**src/rtl/fetch_unit.sv**
```systemverilog
// Instruction fetch stage: drives the instruction memory and the IF/ID register.
// Optional macro DELAY_SLOT_EN selects branch-delay-slot redirect semantics.
module fetch_unit #(
    parameter logic [31:0] RESET_PC = 32'h00000000,
    parameter logic [31:0] NOP_WORD = 32'h44000000
) (
    input  logic        clk,
    input  logic        reset,
    input  logic        stall,
    input  logic        redirect,
    input  logic [31:0] redirect_pc,
    output logic        imem_req,
    output logic [31:0] imem_addr,
    input  logic        imem_ready,
    input  logic [31:0] imem_rdata,
    output logic [31:0] PC_IFo,
    output logic [31:0] Instruction_IFo,
    output logic        valid_IFo
);

    localparam logic [1:0] S_IDLE    = 2'd0;
    localparam logic [1:0] S_REQ     = 2'd1;
    localparam logic [1:0] S_HOLD    = 2'd2;
    localparam logic [1:0] S_DISCARD = 2'd3;

    logic [1:0]  state, state_n;
    logic [31:0] fetch_pc, fetch_pc_n;
    logic [31:0] target, target_n;
    logic [31:0] hold_word, hold_word_n;
    logic [31:0] hold_pc, hold_pc_n;
    logic [31:0] hold_next, hold_next_n;
    logic        load, bubble;
    logic [31:0] load_word, load_pc;
    logic [31:0] pc4, rpc;

    // Request drops with reset itself, not at the next edge.
    assign imem_req  = ((state == S_REQ) || (state == S_DISCARD)) && !reset;
    assign imem_addr = fetch_pc;
    assign pc4       = fetch_pc + 32'd4;
    assign rpc       = redirect_pc & ~32'd3;

    always_comb begin
        state_n     = state;
        fetch_pc_n  = fetch_pc;
        target_n    = target;
        hold_word_n = hold_word;
        hold_pc_n   = hold_pc;
        hold_next_n = hold_next;
        load        = 1'b0;
        bubble      = 1'b0;
        load_word   = '0;
        load_pc     = '0;

        case (state)
            S_IDLE: begin
                state_n = S_REQ;
                if (redirect) fetch_pc_n = rpc;
                bubble = redirect || !stall;
            end
            S_REQ: begin
                if (redirect) begin
                    if (imem_ready) begin
`ifdef DELAY_SLOT_EN
                        load      = 1'b1;
                        load_word = imem_rdata;
                        load_pc   = pc4;
`else
                        bubble    = 1'b1;
`endif
                        fetch_pc_n = rpc;
                    end else begin
                        target_n = rpc;
                        state_n  = S_DISCARD;
                        bubble   = 1'b1;
                    end
                end else if (imem_ready) begin
                    if (stall) begin
                        hold_word_n = imem_rdata;
                        hold_pc_n   = pc4;
                        hold_next_n = pc4;
                        state_n     = S_HOLD;
                    end else begin
                        load       = 1'b1;
                        load_word  = imem_rdata;
                        load_pc    = pc4;
                        fetch_pc_n = pc4;
                    end
                end else begin
                    bubble = !stall;
                end
            end
            S_HOLD: begin
                if (redirect) begin
`ifdef DELAY_SLOT_EN
                    load      = 1'b1;
                    load_word = hold_word;
                    load_pc   = hold_pc;
`else
                    bubble    = 1'b1;
`endif
                    fetch_pc_n = rpc;
                    state_n    = S_REQ;
                end else if (!stall) begin
                    load       = 1'b1;
                    load_word  = hold_word;
                    load_pc    = hold_pc;
                    fetch_pc_n = hold_next;
                    state_n    = S_REQ;
                end
            end
            S_DISCARD: begin
                if (imem_ready) begin
`ifdef DELAY_SLOT_EN
                    // A stalled delay-slot word parks in HOLD with the target as its successor.
                    if (stall && !redirect) begin
                        hold_word_n = imem_rdata;
                        hold_pc_n   = pc4;
                        hold_next_n = target;
                        state_n     = S_HOLD;
                    end else begin
                        load       = 1'b1;
                        load_word  = imem_rdata;
                        load_pc    = pc4;
                        fetch_pc_n = redirect ? rpc : target;
                        state_n    = S_REQ;
                    end
`else
                    fetch_pc_n = redirect ? rpc : target;
                    state_n    = S_REQ;
                    bubble     = redirect || !stall;
`endif
                end else begin
                    if (redirect) target_n = rpc;
                    bubble = redirect || !stall;
                end
            end
            default: state_n = S_IDLE;
        endcase
    end

    always_ff @(posedge clk or posedge reset) begin
        if (reset) begin
            state           <= S_IDLE;
            fetch_pc        <= RESET_PC;
            target          <= '0;
            hold_word       <= '0;
            hold_pc         <= '0;
            hold_next       <= '0;
            PC_IFo          <= '0;
            Instruction_IFo <= NOP_WORD;
            valid_IFo       <= 1'b0;
        end else begin
            state     <= state_n;
            fetch_pc  <= fetch_pc_n;
            target    <= target_n;
            hold_word <= hold_word_n;
            hold_pc   <= hold_pc_n;
            hold_next <= hold_next_n;
            if (load) begin
                Instruction_IFo <= load_word;
                PC_IFo          <= load_pc;
                valid_IFo       <= 1'b1;
            end else if (bubble) begin
                Instruction_IFo <= NOP_WORD;
                valid_IFo       <= 1'b0;
            end
        end
    end

endmodule

```
**config.mk**
```make
export PLATFORM = ihp-sg13g2
export DESIGN_NAME = fetch_unit
export DESIGN_NICKNAME = d
export VERILOG_FILES = /design/src/rtl/fetch_unit.sv
export SDC_FILE = /design/constraint.sdc
export NUM_CORES = 1
export LEC_CHECK = 0
export ABC_AREA = 1
export BUFFER_PORTS_ARGS = -buffer_cell sg13g2_buf_2
export CAP_MARGIN = 20
export CORE_MARGIN = 17
export CORE_UTILIZATION = 54
export DETAILED_ROUTE_END_ITERATION = 6
export GPL_TIMING_DRIVEN = 0
export MAX_ROUTING_LAYER = Metal4
export PLACE_DENSITY = 0.89
export SLEW_MARGIN = 20
export SYNTH_ARGS = -nofsm -noshare
export SYNTH_HDL_FRONTEND = slang
export SYNTH_SLANG_ARGS = --single-unit
```
**constraint.sdc**
```tcl
create_clock -name clk -period 4.8 [get_ports clk]
set_input_delay 0 -clock clk [delete_from_list [all_inputs] [get_ports clk]]
set_output_delay 0 -clock clk [all_outputs]
set_load 0.01 [all_outputs]
```
---- Word level (Yosys, flattened, before mapping) ----
Index checks and enable logic that the tools add are counted.
word-level totals
  register bits ........................... 195
  input bits .............................. 69
operators by class
  muxes and demuxes ....................... 47
  equal/unequal tests ..................... 14
  bitwise operators ....................... 1
  reduce and logical (&&, ||, !) cells .... 13
  add/sub/neg operators ................... 1
operator list
  cell                   number
  $mux 32                24
  $pmux 32 s2            3
  $pmux 32 s4            1
  $add 32x3->32 const B  1
  $ne 3x3->1 const B     5
  $mux 2                 7
  $ne 2x2->1 const B     6
  $reduce_and 5->1       2
  $mux 1                 9
  $pmux 2 s4             1
  $reduce_and 4->1       2
  $eq 2x2->1 const B     2
  $reduce_bool 2->1      2
  $pmux 1 s3             1
  $eq 2x1->1 const B     1
  $logic_not 1->1        2
  $logic_not 2->1        1
  $logic_or 1x1->1       2
  $pmux 1 s2             1
  $reduce_or 2->1        1
  $logic_and 1x1->1      1
  $not 1->1              1

---- Depth between registers and ports, before layout ----
Gate-level depths: netlist (run 1).
  word-level depth ........................ 6
  mapped depth ............................ 15

---- Worst setup path after synthesis (run 1) ----
OpenSTA, ideal clock, no wires.
  kind .................................... reg-to-reg
  start ................................... register fetch_pc[3] (netlist: imem_addr[3])
  end ..................................... register PC_IFo[29]
  arrival time ............................ 1.788 ns
  cell stages (with the launch flop) ...... 16
  clock period less this slack ............ 1.906 ns
  setup slack ............................. 2.894 ns
  path buffers ............................ 2
  library setup time ...................... 0.119 ns
  path through ............................ dfrbpq_1 -> nand2_2 -> nor3_2 -> nand4_1 -> buf_4 -> nor3_2 -> nand3_1 -> nor3_2 -> nand3_1 -> buf_4 -> nor3_2 -> nand3_1 -> nand2_2 -> and2_1 -> nand2_1 -> nand2_1
between the ends
  word-level cells in the longest chain between the ends .. 5
ends and longest elaborated chain
  item                    line  source
  from (decl)             27    logic [31:0] fetch_pc, fetch_pc_n;
  from (signal assigned)  154   fetch_pc <= fetch_pc_n;
  $add 32x3->32           39    assign pc4 = fetch_pc + 32'd4;
  $mux 32                 77    if (stall) begin
  $mux 32                 76    end else if (imem_ready) begin
  $mux 32                 61    if (redirect) begin
  $pmux 32 s2             54    case (state)
  to (signal assigned)    161   PC_IFo <= load_pc;
  to (decl)               16    output logic [31:0] PC_IFo,
Every way passes these cells.
A chain may end at the register's enable or synchronous reset.

---- Worst setup path after layout (run 1) ----
  start ................................... register fetch_pc[3] (netlist: imem_addr[3])
  end ..................................... register hold_next[29]
between the ends
  word-level cells in the longest chain between the ends .. 1
ends and longest elaborated chain
  item                  line  source
  $add 32x3->32         39
  to (signal assigned)  158   hold_next <= hold_next_n;
  to (decl)             31    logic [31:0] hold_next, hold_next_n;
Every way passes these cells.

==> flow_metrics.tcl, run 1 <==
set metrics [dict create \
    status "complete, but fails checks" \
    failed_checks "max-fanout violations" \
    worstMarginPinSlew_ns 0.348 \
    min_path_type "input pin to register" \
    path_clk_slew_ns 0.03 \
    tns_ns 0 \
    layout-drive-gt1-share_pct 14.6 \
    leakage_nw 795 \
    syn_nets 1223 \
    synth_top_area_share_pct 53.8 \
    fin_ws_ns 2.35 \
    critPathKind "register to register" \
    drv_cap 0 \
    layout_commonest_cell "nand2_1" \
    startpoint_type "register" \
    io_pins 167 \
    synth_area_mm2 0.0178 \
    cts_tree "built" \
    final_cell_mix "228 x nand2_1, 195 x dfrbpq_1, 173 x inv_1, 166 x buf_1, 165 x buf_2" \
    period_needed_ns 2.45 \
    cts_made_buffers 49 \
    grt_pass1_wl_um 79500 \
    crit_path_end_kind "register" \
    track_usage_pct 21.3 \
    cts.path.max_buffers 3 \
    clock_latency_ns 0.38 \
    antenna_found_initial 1 \
    drv_fanout 1 \
    clock_sinks 195 \
    grt-ovfl-total 0 \
    grt_pass1_vias 10233 \
    ant_nets 0 \
    worstPathArrival_ns 2.70 \
    yosysWarnings 1 \
    period_share_pct 51.0 \
    root_buffer "buf_8" \
    ctsResizeCount 0 \
    dr.pass1.iters 5 \
    vdd_drop_max_mv 3.54 \
    synthTopCellsByArea "dfrbpq_1 54%, nand2_1 9.3%, a22oi_1 7.5%, inv_1 5.2%, o21ai_1 4.9%" \
    wl_um 54500 \
    gp_congestion 0.634 \
    die_x_um 215 \
    start_util_pct 55.3 \
    netlist_instances 1154 \
    yosys.cell_types.count 24 \
    drc 0 \
    yosys.area.top_type "dfrbpq_1" \
    dpl.hpwl_um 37200 \
    seq_area_frac_synth_pct 53.8 \
    vias_per_cell 7.17 \
    area_delta_synth_final_pct 26.7 \
    final-hold-violation-count 0 \
    diodes 0 \
    path_max_fanout 6 \
    final_nets 1598 \
    crit_required_ns 5.06 \
    dr.first_iter.drc_count 1206 \
    power.density_mw_per_mm2 304 \
    fin_worst_skew_ns 0.0134 \
    placementRows 47 \
    die_h_um 215 \
    synth-seq-cells 195 \
    io_buffers 163 \
    taps 0 \
    avgSynthCellArea_um2 15.4 \
    maxSlewViolCount 0 \
    r2r_start "imem_addr[3]" \
    grt_max_degree 17 \
    min-delay-start "redirect" \
    final-setup-viol-count 0 \
    max_freq_mhz 409 \
    via_count 10969 \
    wl_per_cell_um 35.6 \
    ctsHtreeMaxLevel 5 \
    dieArea_mm2 0.0464 \
    relSlewSlack_pct 86.1 \
    post-place-ws_ns 2.53 \
    rsz0062_at_grt "false" \
    startpoint "imem_addr[3]" \
    core_area_mm2 0.0321 \
]
## routing by layer
metal | share of wire, % | vias to the layer above | GRT usage, % | wire length, µm
Metal1 | - | 4760 | - | -
Metal2 | 44 | 5133 | 39.5 | 23900
Metal3 | 40 | 1076 | 21.3 | 22000
Metal4 | 16 | 0 | 3.09 | 8640
Metal5 | 0 | - | - | 0
## where the power goes
group	switching (W)	internal, W
Sequential	0.000322	0.00312
Combinational	0.00117	0.000688
Clock	0.000543	0.000992
## synthesized netlist by cell type
cell type and instances:
nand2_1 228, and3_1 9, buf_1 69, mux2_1 37, nor3_2 4, a22oi_1 122, nand2b_1 1, dfrbpq_1 195
xor2_1 1, nand4_1 3, o21ai_1 95, nor2b_1 3, inv_1 170, nor2_1 45, xnor2_1 13, a221oi_1 2
nand3_1 74, a21o_1 4, and2_1 3, nor3_1 9, a21oi_1 59, buf_2 2, nand2_2 2, buf_4 4
## per-stage QoR
stage	total power, W	util, %	hold slack [ns]	instances	instance area (µm²)
2_1_floorplan	0.00436	-	0.0376	1154	17800
3_3_place_gp	0.00500	59.9	0.171	1317	19200
3_5_place_dp	0.00512	62.1	0.176	1414	19900
4_1_cts	0.00669	70.0	0.0272	1530	22500
5_1_grt	0.00707	70.0	0.0792	1530	22500
6_report	0.00684	70.0	0.0733	1530	22500
## kinds of logic (layout without fill, tap and decap cells)
| family | count (synthesis) | after routing | synth area share (%) |
|---|---|---|---|
| flip-flops | 195 | 195 | 53.8 |
| buffers and inverters | 245 | 621 | 8.46 |
| multiplexers | 37 | 37 | 3.78 |
| XOR/XNOR | 14 | 14 | 1.14 |
| AND/OR/NAND/NOR | 381 | 381 | 17.1 |
| AO/OA/AOI/OAI | 282 | 282 | 15.8 |
## sequential cells by signal (all words and copies together), names as in the netlist
register         count
hold_next           32
PC_IFo              32
state                2
target              32
imem_addr           32
valid_IFo            1
Instruction_IFo     32
hold_word           32
## worst paths after layout
path | slack [ns] | end | depth (start not counted)
max | 2.35 | hold_next[29] | 15
min | 0.07 | PC_IFo[1] | 4
max reg2reg | 2.35 | hold_next[29] | 15
min reg2reg | 0.27 | target[0] | 2
max in group asynchronous | 3.96 | hold_next[0] | 6
min in group asynchronous | 0.20 | hold_word[15] | 4
## worst max-delay path: stages, from the launching register on
cell and delay [ns]:
dfrbpq_1 0.23, nand2_2 0.10, nor3_2 0.17, nand4_1 0.13, buf_4 0.13, nor3_2 0.19
nand3_1 0.24, nor3_2 0.19, nand3_1 0.11, buf_4 0.12, nor3_2 0.16, nand3_1 0.25
nand2_2 0.07, and2_1 0.11, nand2_1 0.07, nand2_1 0.05
## final cells by class
cell class | count | area (µm²)
Buffer | 75 | 577
Clock buffer | 49 | 1500
Clock inverter | 3 | 16.3
Fill cell | 1344 | 9630
Inverter | 170 | 925
Multi-Input combinational cell | 714 | 6710
Sequential cell | 195 | 9550
Timing Repair Buffer | 324 | 3230
## what timing repair did
action,CTS,global route
endpoints found under the hold margin,124,0
hold buffers,64,0
setup buffers,0,0
(Power assumes the default switching activity.)
==> run 2: changes to the inputs <==
- ABC_AREA: 1 -> 0
- CORE_UTILIZATION: 54 -> 52
- PLACE_DENSITY: 0.89 -> 0.9
- clock period: 4.8 -> 2.2 ns (I/O delays scaled with it)
==> flow_metrics.tcl, run 2 <==
set metrics [dict create \
    area_delta_synth_final_pct 26.8 \
    synthTopCellsByArea "dfrbpq_1 53%, mux2_1 7.2%, a22oi_1 4.7%, o21ai_1 4.5%, a21oi_1 3.4%" \
    io_buffers 162 \
    netlist_instances 981 \
    maxSlewViolCount 0 \
    min_path_type "input pin to asynchronous set/reset pin" \
    antenna_found_initial 0 \
    seq_area_frac_synth_pct 53.3 \
    fin_util_pct 67.6 \
    power.internal_w 0.00891 \
    clock_sinks 195 \
    synth_top_area_share_pct 53.3 \
    gp_congestion 0.641 \
    rrSetupSlack_ns 0.14 \
    synth.area.mux_share_pct 7.19 \
    avgSynthCellArea_um2 18.3 \
    taps 0 \
    start_util_pct 53.3 \
    wl_um 54000 \
    p_comb_share_pct 16.5 \
    grt_pass1_vias 10109 \
    drv_cap 0 \
    final-hold-violation-count 0 \
    wl_per_cell_um 39.6 \
    max_freq_mhz 487 \
    worstPathArrival_ns 2.31 \
    synthFlopType "dfrbpq_1" \
    startpoint_type "register" \
    period_share_pct 93.4 \
    layout-drive-gt1-share_pct 20.0 \
    grt_pass1_wl_um 79800 \
    worstMarginPinSlew_ns 0.386 \
    cts_setup_buffers 0 \
    drc 0 \
    fillers 1428 \
    synth_compound_area_share_pct 16.5 \
    final_nets 1432 \
    power.density_mw_per_mm2 508 \
    dr.first_iter.drc_count 1192 \
    synth-seq-cells 195 \
    cts_tree "built" \
    vias_per_cell 7.63 \
    clkPwrFrac_pct 29.0 \
    failed_checks "max-fanout violations" \
    r2r_end "hold_word[11]" \
    cts_made_buffers 49 \
    io_pins 167 \
    power_w 0.0116 \
    die_x_um 220 \
    cts.path.max_buffers 3 \
    ctsHtreeMaxLevel 5 \
    yosysWarnings 1 \
    rsz0062_at_grt "false" \
    layout_commonest_cell "buf_2" \
    leakage_nw 886 \
    critPathKind "register to register" \
    via_count 10410 \
    vdd_drop_max_mv 5.41 \
    status "complete, but fails checks" \
    synth_common_cells "195 x dfrbpq_1, 89 x o21ai_1, 77 x a22oi_1" \
    diodes 0 \
    relSlewSlack_pct 84.6 \
    syn_nets 1050 \
    grt-ovfl-total 0 \
    startpoint "state[1]" \
    final_cell_mix "200 x buf_2, 195 x dfrbpq_1, 148 x buf_1, 89 x o21ai_1, 77 x a22oi_1" \
    dr.pass1.iters 5 \
    yosys.area.top_type "dfrbpq_1" \
    yosys.cell_types.count 33 \
    ant_nets 0 \
    synth_area_mm2 0.0179 \
    root_buffer "buf_8" \
    fin_area_mm2 0.0227 \
    switching_share_pct 22.8 \
    fin_worst_skew_ns 0.0152 \
    path_clk_slew_ns 0.03 \
    clock_latency_ns 0.38 \
    die_h_um 220 \
    crit_required_ns 2.45 \
    final-setup-viol-count 0 \
    placementRows 48 \
    cp-endpoint "hold_word[11]" \
    tns_ns 0 \
    reg2regPathDepth 10 \
    power.switching_w 0.00264 \
    track_usage_pct 20.3 \
    fin_hold_ws_ns 0.0343 \
    core_area_mm2 0.0336 \
    dpl.hpwl_um 37000 \
    synth_comb_area_leader "compound AO/OA/AOI/OAI gates" \
    r2r_start "state[1]" \
    grt_max_degree 17 \
    yosys.area_share.simple_pct 13.4 \
    crit_path_end_kind "register" \
    p_seq_share_pct 54.4 \
    yosysMostFrequentCell "dfrbpq_1" \
    path_max_fanout 8 \
    synth_xor_area_share_pct 2.27 \
    place_area_mm2 0.0201 \
    period_needed_ns 2.06 \
    dieArea_mm2 0.0482 \
    drv_fanout 1 \
]
-- run 2: cell count changes in the layout (fill, tap and decap cells not counted), moves of 29 or more --
cell	delta
buf_2	+35
a22oi_1	-45
inv_1	-117
nand2b_1	+31
mux2_1	+34
nand3_1	-45
nand2_1	-206
nand3b_1	+29
-- run 2: worst min path at each step --
stage / startpoint / end / slack [ns] / cells past startpoint
finish: reset / target[30] / 0.03 / 3
global route: reset / target[24] / 0.02 / 3
CTS: reset / target[24] / 0.003 / 3
detailed placement: reset / imem_req / 0.18 / 3
global placement: reset / imem_req / 0.17 / 3
floorplan: reset / imem_req / 0.04 / 1
-- run 2: logic make-up (layout without fill, tap and decap cells) --
group,count (synthesis),after routing
and+or+nand+nor,248,248
buffers and inverters,154,537
DFF,195,195
muxes,71,71
AOI/OAI and AO/OA,285,285
xor gates and xnor gates,28,28
-- run 2: what timing repair did --
item                                   4_1_cts  5_1_grt
gates resized for setup                      0        0
hold buffers                                65        0
endpoints found under the hold margin      124        0
-- run 2: cell type report --
cell class | count | area, µm² | area share [%]
flip-flops and latches | 195 | 9550 | 42.0
multi-input cells | 632 | 7060 | 31.0
repair buffers | 331 | 3290 | 14.5
clock buffers | 49 | 1500 | 6.62
plain buffers | 100 | 1020 | 4.47
inverters | 54 | 296 | 1.30
clock inverters | 3 | 16.3 | 0.0719
-- run 2: per-layer routing --
metal	up-vias	GRT usage [%]	wire length, µm
Metal3	1011	21.1	22200
Metal2	4958	36.1	24100
Metal1	4441	-	-
Metal4	0	3.46	7770
Metal5	-	-	0
-- run 2: through the flow --
stage | cells | setup WS, ns
6_report | 1364 | 0.145
3_5_place_dp | 1247 | 0.234
4_1_cts | 1364 | 0.209
5_1_grt | 1364 | 0.0796
3_3_place_gp | 1143 | -0.409
2_1_floorplan | 981 | 0.312
-- run 2: worst max-delay path: stages (launching register included) --
cell and delay [ns]:
dfrbpq_1 0.19, buf_2 0.10, buf_1 0.14, nor2b_1 0.24, and4_1 0.21, buf_1 0.08
buf_4 0.10, buf_1 0.20, buf_4 0.18, buf_1 0.25, mux2_1 0.24
-- run 2: power groups by stage --
stage / combinational (W) / clock (W) / sequential, W
after floorplan: 0.000960 / 0 / 0.00626
after global placement: 0.00161 / 0 / 0.00627
after detailed placement: 0.00173 / 0 / 0.00628
after CTS: 0.00185 / 0.00328 / 0.00625
after global routing: 0.00204 / 0.00347 / 0.00633
final: 0.00191 / 0.00336 / 0.00628
==> run 3: changes to the inputs <==
- BUFFER_PORTS_ARGS: -buffer_cell sg13g2_buf_2 -> default
- CORE_UTILIZATION: 52 -> 54
- DONT_BUFFER_PORTS: default -> 1
- PLACE_DENSITY: 0.9 -> 0.86
==> flow_metrics.tcl, run 3 (same netlist as run 2, synthesis figures left out) <==
set metrics [dict create \
    power.density_mw_per_mm2 522 \
    rsz0062_at_grt "false" \
    switching_share_pct 21.6 \
    core_area_mm2 0.0322 \
    dr_wl_metal4_um 4420 \
    dr.pass1.iters 4 \
    period_share_pct 95.0 \
    gp_congestion 0.629 \
    cp_cell_sequence "buf_2 > buf_1 > nor2b_1 > and4_1 > buf_1 > buf_4 > buf_1 > buf_4 > buf_1 > mux2_1" \
    p_comb_share_pct 12.7 \
    maxSlewViolCount 0 \
    worstPathArrival_ns 2.34 \
    final_cell_mix "195 x dfrbpq_1, 149 x buf_1, 89 x o21ai_1, 77 x a22oi_1, 71 x mux2_1" \
    worstMarginPinSlew_ns 0.420 \
    grt-ovfl-total 0 \
    fin_worst_skew_ns 0.00650 \
    metal4_usage_pct 1.39 \
    drv_cap 0 \
    gr-usage-metal3_pct 20.1 \
    drc 0 \
    ctsHtreeMaxLevel 5 \
    wl_um 47500 \
    reg2regPathDepth 10 \
    io_pins 167 \
    regArea_mm2 0.00955 \
    root_buffer "buf_8" \
    failed_checks "max-fanout violations" \
    cp_common_cell "buf_1" \
    cts_tree "built" \
    track_usage_pct 18.2 \
    fin_hold_ws_ns 0.0274 \
    min_delay_path_depth 5 \
    area_delta_synth_final_pct 18.7 \
    path_clk_slew_ns 0.03 \
    grt_max_degree 17 \
    crit_required_ns 2.45 \
    wl_per_cell_um 39.5 \
    critPathKind "register to register" \
    placementRows 47 \
    layout-drive-gt1-share_pct 9.23 \
    status "complete, but fails checks" \
    cts_made_buffers 49 \
    period_needed_ns 2.09 \
    rrSetupSlack_ns 0.11 \
    dr.first_iter.drc_count 687 \
    power.internal_w 0.00871 \
    dieArea_mm2 0.0467 \
    relSlewSlack_pct 83.3 \
    fin_cells 1203 \
    p_seq_share_pct 57.8 \
    vdd_drop_max_mv 9.36 \
    min-delay-start "redirect_pc[7]" \
    power.switching_w 0.00240 \
    grt_pass1_wl_um 70200 \
    final-setup-viol-count 0 \
    fin_ws_ns 0.109 \
    die_h_um 216 \
    use_metal2_pct 32.6 \
    drv_fanout 1 \
    via_count 9138 \
    final_nets 1271 \
    clkPwrFrac_pct 29.4 \
    metal3_length_um 20800 \
    antenna_found_initial 0 \
    max_freq_mhz 478 \
    crit_path_end_kind "register" \
    startpoint_type "register" \
    vias_per_cell 7.60 \
    diodes 0 \
    final-hold-violation-count 0 \
    post-place-ws_ns 0.218 \
    io_buffers 0 \
    min_delay_worst_endpoint "imem_addr[7]" \
    r2r_start "state[1]" \
    min_path_type "input pin to register" \
    multi_input_area_mm2 0.00706 \
    r2r_end "hold_word[19]" \
    taps 0 \
    dpl.hpwl_um 35100 \
    grt-busiest-layer "Metal2" \
    fin_util_pct 66.0 \
    clock_latency_ns 0.37 \
    ant_nets 0 \
    metal2_length_um 22300 \
    tns_ns 0 \
    clock_sinks 195 \
    grt_pass1_vias 8927 \
    die_x_um 216 \
    ctsResizeCount 0 \
    cpPeakStageDelay_ns 0.25 \
    layout_commonest_cell "dfrbpq_1" \
    path_max_fanout 8 \
    dp.cells 1086 \
    slowest_stage "buf_1" \
    start_util_pct 55.6 \
    cts.path.max_buffers 3 \
    fillers 1403 \
    leakage_nw 867 \
]
==> run 3: changes by cell type in the layout (fill, tap and decap cells not counted), sizes merged <==
cell	before	now
buf	415	254
==> run 3: worst max path at each step <==
stage / start / endpoint / slack, ns / depth (start not counted)
4_1_cts: state[1] / hold_word[11] / 0.18 / 10
5_1_grt: state[1] / hold_word[19] / 0.02 / 10
2_1_floorplan: reset / Instruction_IFo[0] / 0.31 / 1
6_report: state[1] / hold_word[19] / 0.11 / 10
3_3_place_gp: reset / PC_IFo[16] / -0.33 / 1
3_5_place_dp: state[1] / hold_word[16] / 0.22 / 10
==> run 3: critical path: cells and delay by family (launching register included) <==
family | cells | cell delay, ns
mux | 1 | 0.23
buf+inv | 7 | 1.11
simple gates | 2 | 0.44
flops | 1 | 0.19
==> run 3: cell type report <==
class                   count  area share (%)
clock buffers              49            7.07
clock inverters             3          0.0768
multi-input cells         632            33.2
plain buffers             100            4.78
inverters                  54            1.39
flip-flops and latches    195            44.9
repair buffers            170            8.58
==> run 3: what timing repair did <==
item,CTS,global route
setup buffers,0,0
hold endpoints to repair,127,0
hold buffers,65,0
==> run 3: metal layers <==
metal   up-vias  share of wire (%)
Metal5        -                  0
Metal4        0                9.3
Metal3      638                 44
Metal2     4374                 47
Metal1     4126                  -
==> run 3: power by group through the flow <==
stage | Sequential, W | Combinational, W | Clock [W]
floorplan | 0.00626 | 0.000960 | 0
global placement | 0.00646 | 0.00115 | 0
detailed placement | 0.00646 | 0.00126 | 0
CTS | 0.00643 | 0.00137 | 0.00325
global route | 0.00649 | 0.00153 | 0.00340
finish | 0.00643 | 0.00142 | 0.00327
==> run 3: through the flow <==
step	total power (W)	cell area [µm²]
6_report	0.0111	21300
5_1_grt	0.0114	21300
4_1_cts	0.0110	21300
3_5_place_dp	0.00772	18700
3_3_place_gp	0.00762	17900
2_1_floorplan	0.00722	17900
